[src/rtl/entities_line_renderer_if.sv]
// ----------------------------------------------------------------------------
// entities_line_renderer_if
// Bundles the line-renderer's control, entity-RAM and pixel-read signals.
//   line_start       : one-cycle pulse, swap buffers and build line line_y
//   line_y           : board row to build (sampled with line_start)
//   entities_number  : valid entity list length (sampled with line_start)
//   address_read_ent : entity RAM read address
//   data_read_ent    : entity RAM read data {code[2:0], y[8:0], x[8:0]}
//   pixel_x          : front-buffer read column
//   pixel_type       : sprite code at pixel_x (registered)
//   busy             : back buffer is being built
//   overrun          : sticky, a line_start arrived while busy
// slave  : the renderer side
// master : the side that drives line control, the RAM data and pixel_x
// ----------------------------------------------------------------------------
interface entities_line_renderer_if;
    logic        line_start;
    logic [8:0]  line_y;
    logic [7:0]  entities_number;
    logic [7:0]  address_read_ent;
    logic [20:0] data_read_ent;
    logic [8:0]  pixel_x;
    logic [2:0]  pixel_type;
    logic        busy;
    logic        overrun;

    modport slave (
        input  line_start, line_y, entities_number, data_read_ent, pixel_x,
        output address_read_ent, pixel_type, busy, overrun
    );

    modport master (
        output line_start, line_y, entities_number, data_read_ent, pixel_x,
        input  address_read_ent, pixel_type, busy, overrun
    );
endinterface

[src/rtl/entities_line_renderer.sv]
// ----------------------------------------------------------------------------
// entities_line_renderer
// Builds one display line at a time into a double-buffered line buffer by
// scanning the entity list and painting each 48x48 sprite that crosses the
// requested row. The front bank is read pixel by pixel while the back bank
// is built for the next line.
// Ports:
//   clk   : system clock
//   rst_n : asynchronous active-low reset
//   bus   : entities_line_renderer_if.slave (line control, entity RAM read,
//           pixel read, busy/overrun status)
//
// state  | meaning
// -------+-------------------------------------------------------------
// IDLE   | waiting for line_start
// CLEAR  | writing CLEAR_CODE to every back-buffer cell, one per cycle
// FETCH  | issue entity RAM address idx
// WAIT   | RAM read latency
// TEST   | does entity idx cross row ly
// SPAN   | paint the sprite's 48 columns (clipped to the board)
// NEXT   | advance to the next entity or finish
// DONE   | drop busy
// ----------------------------------------------------------------------------
module entities_line_renderer #(
    parameter int         BOARD_PX   = 480,
    parameter int         SPRITE     = 48,
    parameter logic [2:0] CLEAR_CODE = 3'b000
) (
    input logic                     clk,
    input logic                     rst_n,
    entities_line_renderer_if.slave bus
);

    localparam logic [8:0] BOARD_W   = 9'(BOARD_PX);
    localparam logic [8:0] SPRITE_W  = 9'(SPRITE);
    localparam logic [8:0] LAST_CELL = 9'(BOARD_PX - 1);
    localparam logic [8:0] SPR_LAST  = 9'(SPRITE - 1);

    typedef enum logic [2:0] {
        S_IDLE, S_CLEAR, S_FETCH, S_WAIT, S_TEST, S_SPAN, S_NEXT, S_DONE
    } state_t;

    state_t     state, state_n;
    logic       front_sel, front_sel_n;
    logic       busy_q, busy_n;
    logic       overrun_q, overrun_n;
    logic [8:0] ly, ly_n;
    logic [7:0] n_q, n_n;
    logic [7:0] idx, idx_n;
    logic [8:0] cnt, cnt_n;
    logic [8:0] ent_x, ent_x_n;
    logic [2:0] ent_code, ent_code_n;
    logic [7:0] addr_q, addr_n;
    logic [2:0] pix_q;

    logic       wr_en;
    logic [8:0] wr_addr;
    logic [2:0] wr_data;
    logic [8:0] px;
    logic [8:0] dy;
    logic [7:0] idx_inc;

    // bank0 is front when front_sel=0; the other bank is always the back.
    logic [2:0] bank0 [BOARD_PX];
    logic [2:0] bank1 [BOARD_PX];

    always_ff @(posedge clk or negedge rst_n) begin
        if (!rst_n) begin
            state     <= S_IDLE;
            front_sel <= 1'b0;
            busy_q    <= 1'b0;
            overrun_q <= 1'b0;
            ly        <= '0;
            n_q       <= '0;
            idx       <= '0;
            cnt       <= '0;
            ent_x     <= '0;
            ent_code  <= '0;
            addr_q    <= '0;
        end else begin
            state     <= state_n;
            front_sel <= front_sel_n;
            busy_q    <= busy_n;
            overrun_q <= overrun_n;
            ly        <= ly_n;
            n_q       <= n_n;
            idx       <= idx_n;
            cnt       <= cnt_n;
            ent_x     <= ent_x_n;
            ent_code  <= ent_code_n;
            addr_q    <= addr_n;
        end
    end

    always_comb begin
        state_n     = state;
        front_sel_n = front_sel;
        busy_n      = busy_q;
        overrun_n   = overrun_q;
        ly_n        = ly;
        n_n         = n_q;
        idx_n       = idx;
        cnt_n       = cnt;
        ent_x_n     = ent_x;
        ent_code_n  = ent_code;
        addr_n      = addr_q;
        wr_en       = 1'b0;
        wr_addr     = cnt;
        wr_data     = CLEAR_CODE;
        // 9-bit wrap gives correct clipping for sprites above/left of board.
        px          = ent_x + cnt;
        dy          = ly - bus.data_read_ent[17:9];
        idx_inc     = idx + 8'd1;

        case (state)
            S_IDLE: ;
            S_CLEAR: begin
                wr_en = 1'b1;
                if (cnt == 9'd0) begin
                    idx_n   = '0;
                    state_n = (n_q == 8'd0) ? S_DONE : S_FETCH;
                end else begin
                    cnt_n = cnt - 9'd1;
                end
            end
            S_FETCH: begin
                addr_n  = idx;
                state_n = S_WAIT;
            end
            S_WAIT: state_n = S_TEST;
            S_TEST: begin
                if (dy < SPRITE_W) begin
                    ent_x_n    = bus.data_read_ent[8:0];
                    ent_code_n = bus.data_read_ent[20:18];
                    cnt_n      = SPR_LAST;
                    state_n    = S_SPAN;
                end else begin
                    state_n = S_NEXT;
                end
            end
            S_SPAN: begin
                // Columns are painted right to left; all carry the same code.
                wr_addr = px;
                wr_data = ent_code;
                wr_en   = (px < BOARD_W);
                if (cnt == 9'd0) state_n = S_NEXT;
                else             cnt_n   = cnt - 9'd1;
            end
            S_NEXT: begin
                idx_n   = idx_inc;
                state_n = (idx_inc == n_q) ? S_DONE : S_FETCH;
            end
            S_DONE: begin
                busy_n  = 1'b0;
                state_n = S_IDLE;
            end
            default: state_n = S_IDLE;
        endcase

        // A new line always wins; a build still in progress is abandoned and
        // its write this cycle is dropped so the outgoing back bank, now the
        // front, is not touched after the swap.
        if (bus.line_start) begin
            front_sel_n = ~front_sel;
            ly_n        = bus.line_y;
            n_n         = bus.entities_number;
            cnt_n       = LAST_CELL;
            busy_n      = 1'b1;
            state_n     = S_CLEAR;
            wr_en       = 1'b0;
            if (busy_q && state != S_DONE) overrun_n = 1'b1;
        end
    end

    always_ff @(posedge clk) begin
        if (wr_en) begin
            if (front_sel) bank0[wr_addr] <= wr_data;
            else           bank1[wr_addr] <= wr_data;
        end
    end

    always_ff @(posedge clk or negedge rst_n) begin
        if (!rst_n) begin
            pix_q <= '0;
        end else if (bus.pixel_x < BOARD_W) begin
            pix_q <= front_sel ? bank1[bus.pixel_x] : bank0[bus.pixel_x];
        end else begin
            pix_q <= CLEAR_CODE;
        end
    end

    assign bus.address_read_ent = addr_q;
    assign bus.pixel_type       = pix_q;
    assign bus.busy             = busy_q;
    assign bus.overrun          = overrun_q;

endmodule

[src/flat_wrapper.sv]
// flat-port wrapper written by rule: the top's interface ports become plain ports
module entities_line_renderer_flat 
#(
    parameter int         BOARD_PX   = 480,
    parameter int         SPRITE     = 48,
    parameter logic [2:0] CLEAR_CODE = 3'b000
)
  (clk, rst_n, bus_line_start, bus_line_y, bus_entities_number, bus_data_read_ent, bus_pixel_x, bus_address_read_ent, bus_pixel_type, bus_busy, bus_overrun);
  entities_line_renderer_if bus_i ();
  input logic clk;
  input logic rst_n;
  input wire logic [$bits(bus_i.line_start)-1:0] bus_line_start;
  input wire logic [$bits(bus_i.line_y)-1:0] bus_line_y;
  input wire logic [$bits(bus_i.entities_number)-1:0] bus_entities_number;
  input wire logic [$bits(bus_i.data_read_ent)-1:0] bus_data_read_ent;
  input wire logic [$bits(bus_i.pixel_x)-1:0] bus_pixel_x;
  output wire logic [$bits(bus_i.address_read_ent)-1:0] bus_address_read_ent;
  output wire logic [$bits(bus_i.pixel_type)-1:0] bus_pixel_type;
  output wire logic [$bits(bus_i.busy)-1:0] bus_busy;
  output wire logic [$bits(bus_i.overrun)-1:0] bus_overrun;
  assign bus_i.line_start = bus_line_start;
  assign bus_i.line_y = bus_line_y;
  assign bus_i.entities_number = bus_entities_number;
  assign bus_i.data_read_ent = bus_data_read_ent;
  assign bus_i.pixel_x = bus_pixel_x;
  assign bus_address_read_ent = bus_i.address_read_ent;
  assign bus_pixel_type = bus_i.pixel_type;
  assign bus_busy = bus_i.busy;
  assign bus_overrun = bus_i.overrun;
  entities_line_renderer #(.BOARD_PX(BOARD_PX), .SPRITE(SPRITE), .CLEAR_CODE(CLEAR_CODE)) u_core (.clk(clk), .rst_n(rst_n), .bus(bus_i));
endmodule
[config.mk]
export PLATFORM = ihp-sg13g2
export DESIGN_NAME = entities_line_renderer_flat
export DESIGN_NICKNAME = d
export VERILOG_FILES = /design/src/rtl/entities_line_renderer_if.sv /design/src/rtl/entities_line_renderer.sv /design/src/flat_wrapper.sv
export SDC_FILE = /design/constraint.sdc
export NUM_CORES = 2
export LEC_CHECK = 0
export BUFFER_PORTS_ARGS = -buffer_cell sg13g2_buf_2
export CORE_MARGIN = 20
export CORE_UTILIZATION = 25
export DETAILED_ROUTE_END_ITERATION = 12
export SLEW_MARGIN = 0
export SYNTH_ARGS = -nofsm -noshare
export SYNTH_HDL_FRONTEND = slang
export SYNTH_SLANG_ARGS = --single-unit
export TNS_END_PERCENT = 10
[constraint.sdc]
create_clock -name clk -period 6.7 [get_ports clk]
set_input_delay 1.005 -clock clk [delete_from_list [all_inputs] [get_ports clk]]
set_output_delay 1.005 -clock clk [all_outputs]
set_load 0.1 [all_outputs]
==> results.yml <==
floorplan:
  row_count: 272
  die_area_um2: 1150000
  taps: 0
  die_w_um: 1070
  initial_utilization_pct: 25.1
  core_area_um2: 1060000
  fp.dieH_um: 1070
  io_pins: 63
synth:
  synth_warnings: 1
  seq_area_frac_synth_pct: 54.0
  yosys-mux-area-fraction_pct: 33.0
  synth.avg_cell_area_um2: 26.8
  yosysMostFrequentCell: "mux2_1"
  synthCells: 9947
  synth_comb_area_leader: "multiplexers"
  synth_compound_area_share_pct: 0.863
  synth.top_cell.area_share_pct: 54.0
  yosys.area_share.simple_pct: 6.87
  synthTopCellsByArea: "dfrbpq_1 (54%), mux2_1 (20%), mux4_1 (13%)"
  synth_area_um2: 267000
  ys_types: 39
  synth_common_cells: "mux2_1 (2,971), dfrbpq_1 (2,943), mux4_1 (900)"
  yosys_register_bits: 2943
  synth_flop_cell: "dfrbpq_1"
  synth_xor_area_share_pct: 0.114
  yosys.area.top_type: "dfrbpq_1"
clock_network:
  clock_latency_ps: 500
  postCtsResizedCells: 0
  ctsHoldBuffers: 0
  cts_made_buffers: 437
  clockBufferDepth: 4
  cts_root_buffer: "buf_16"
  cts_sinks: 2943
  clkTransAtPathRegs_ps: 30
  h-tree-depth: 6
  tritoncts: "done"
  cts_setup_buffers: 0
hold_path:
  holdCritPathClass: "reg -> reg"
  whs_path_depth: 1
  holdPathEnd: "u_core.bus.overrun"
  hold_path_startpoint: "u_core.bus.overrun"
global_routing:
  grt_max_degree: 17
  grt_pass1_wl_um: 790000
  grt_util_all_layers_pct: 5.92
  antenna_found_initial: 16
  first_global_vias: 92800
  gr-total-overflow: 0
power:
  powerDensity_nw_per_um2: 134
  peakVddDrop_mv: 3.92
  leakage_nw: 49200
timing:
  report.final.slew_viol_count: 0
  setup_tns_ps: 0
  maxSlewHeadroom_pct: 35.5
  fin_crit_sh_pct: 63.7
  period_minus_slack_ps: 4270
  final-setup-viol-count: 0
  drv_fanout: 4
  worst_pin_slew_ps: 1620
  fmax_ghz: 0.234
  skew_ps: 18.0
  hold_viol: 0
  rsz0062_at_grt: "false"
setup_path:
  cp_data_arrival_time_ps: 4640
  startpoint: "u_core.state[2]"
  reg2regPathDepth: 17
  critPathLaunchType: "flop"
  path_max_fanout: 8
  path_class: "reg -> reg"
  end_kind: "flop"
  worst_r2r_endpoint: "u_core.bank1[248][2]"
  crit_required_ps: 7070
  reg2reg_from: "u_core.state[2]"
  reg2reg_slack_ps: 2430
outcome:
  violations: "fanout limit"
  status: "finished, violations left"
detailed_routing:
  drc: 0
  drtAntennaViolNets: 0
  firstDrtPassIters: 5
  drt-vias-per-instance: 6.43
  wl_per_cell_um: 41.9
  drtIter0Drc: 4185
  vias: 85000
  totalWireLength_um: 554000
placed_design:
  routabilityCongestion: 0.486
  hpwl_um: 426000
  port_buffers: 62
flow_run:
  maxCapViolCount: 0
layout:
  seq_area_um2: 144000
  finalCoreUtilization_pct: 28.7
  multi_input_area_um2: 109000
  final_nets: 13200
  fillers: 67500
  layout-drive-gt1-share_pct: 9.26
  area_delta_synth_final_pct: 14.0
[metrics by stage]
step	hold WS [ps]	std cells	area [um^2]	worst slack [ps]	total power, mW
after floorplan	272	12800	288000	3770	25.3
after global placement	278	12700	284000	2410	25.7
after detailed placement	277	12700	284000	2410	25.7
after CTS	285	13200	304000	2370	40.8
after global routing	295	13200	304000	2070	41.5
final	284	13200	304000	2430	40.8
[kinds of logic (layout without fill, tap and decap cells)]
family                    count (synthesis)  after routing
and+or+nand+nor                        1507           1507
muxes                                  3871           3871
AOI/OAI and AO/OA                       222            222
xor gates and xnor gates                 21             21
DFF                                    2943           2943
buffers and inverters                  1382           1759
other                                     1           2883
[state kept, by name, indices dropped and copies added (netlist names), 8 cells and up]
register and count:
u_core.bank0 1440, u_core.bank1 1440, u_core.cnt 9, u_core.ent_x 9, u_core.ly 9, u_core.bus.address_read_ent 8
u_core.idx 8, u_core.n_q 8
[cell type report]
type / instances / share of cell area (%)
clock inverters: 1 / 0.00179
diodes: 3 / 0.00536
multi-input cells: 5621 / 35.9
flip-flops and latches: 2943 / 47.4
repair buffers: 1279 / 3.12
inverters: 26 / 0.0465
clock buffers: 453 / 6.75
tie cells: 2880 / 6.87
[per-layer routing]
metal	up-vias	GRT usage (%)	wire length (um)
Metal1	43500	-	-
Metal5	-	0.0288	863
Metal3	1198	10.3	263000
Metal4	44	0.188	11300
Metal2	40200	13.4	279000
[report_power, final]
group          total [mW]  internal [mW]  switching (mW)
Sequential           23.9           23.8          0.0449
Combinational        1.69          0.725           0.962
Clock                15.2           9.81            5.35
Total                40.8           34.4            6.36
[cell usage in the layout, fill, tap and decap left out, types with 11 or more instances in the layout]
cell | Yosys | routed
nand2_2 | 64 | 64
nor2b_1 | 32 | 32
or2_1 | 33 | 33
nor3_1 | 38 | 38
a221oi_1 | 30 | 30
buf_1 | 838 | 1178
nor2_2 | 128 | 128
xnor2_1 | 13 | 13
buf_2 | 248 | 97
nor4_1 | 11 | 11
nand3_1 | 245 | 245
nand2b_2 | 26 | 26
a21o_1 | 16 | 16
nand2_1 | 146 | 146
a21oi_1 | 61 | 61
o21ai_1 | 78 | 78
dfrbpq_1 | 2943 | 2943
nor2_1 | 127 | 127
nor4_2 | 215 | 215
nand3b_1 | 22 | 22
a22oi_1 | 36 | 36
buf_16 | 12 | 453
nand4_1 | 39 | 39
inv_1 | 26 | 27
tiehi | 1 | 2880
nor3_2 | 231 | 231
nand2b_1 | 95 | 95
mux2_1 | 2971 | 2971
mux4_1 | 900 | 900
and2_1 | 31 | 31
[worst max-delay path, stage by stage, from the launching register on]
cell      delay (ps)
dfrbpq_1         230
nand3b_1         230
buf_1            190
buf_1            180
buf_1            180
a221oi_1         170
a221oi_1          90
nor2_1           140
o21ai_1          250
nand2_1          390
buf_1            430
buf_1            250
buf_1            280
buf_1            210
buf_1            170
buf_1            170
nand4_1          340
mux2_1           220
[worst max-delay path by stage]
stage / depth (start not counted) / slack [ps] / to
after floorplan: 11 / 3770 / u_core.bus.pixel_type[2]
final: 17 / 2430 / u_core.bank1[248][2]
after detailed placement: 11 / 2410 / u_core.bank1[109][1]
after CTS: 12 / 2370 / u_core.bank0[100][2]
after global placement: 12 / 2410 / u_core.bus.pixel_type[1]
after global routing: 17 / 2070 / u_core.bank1[248][2]
(Power assumes the default switching activity.)
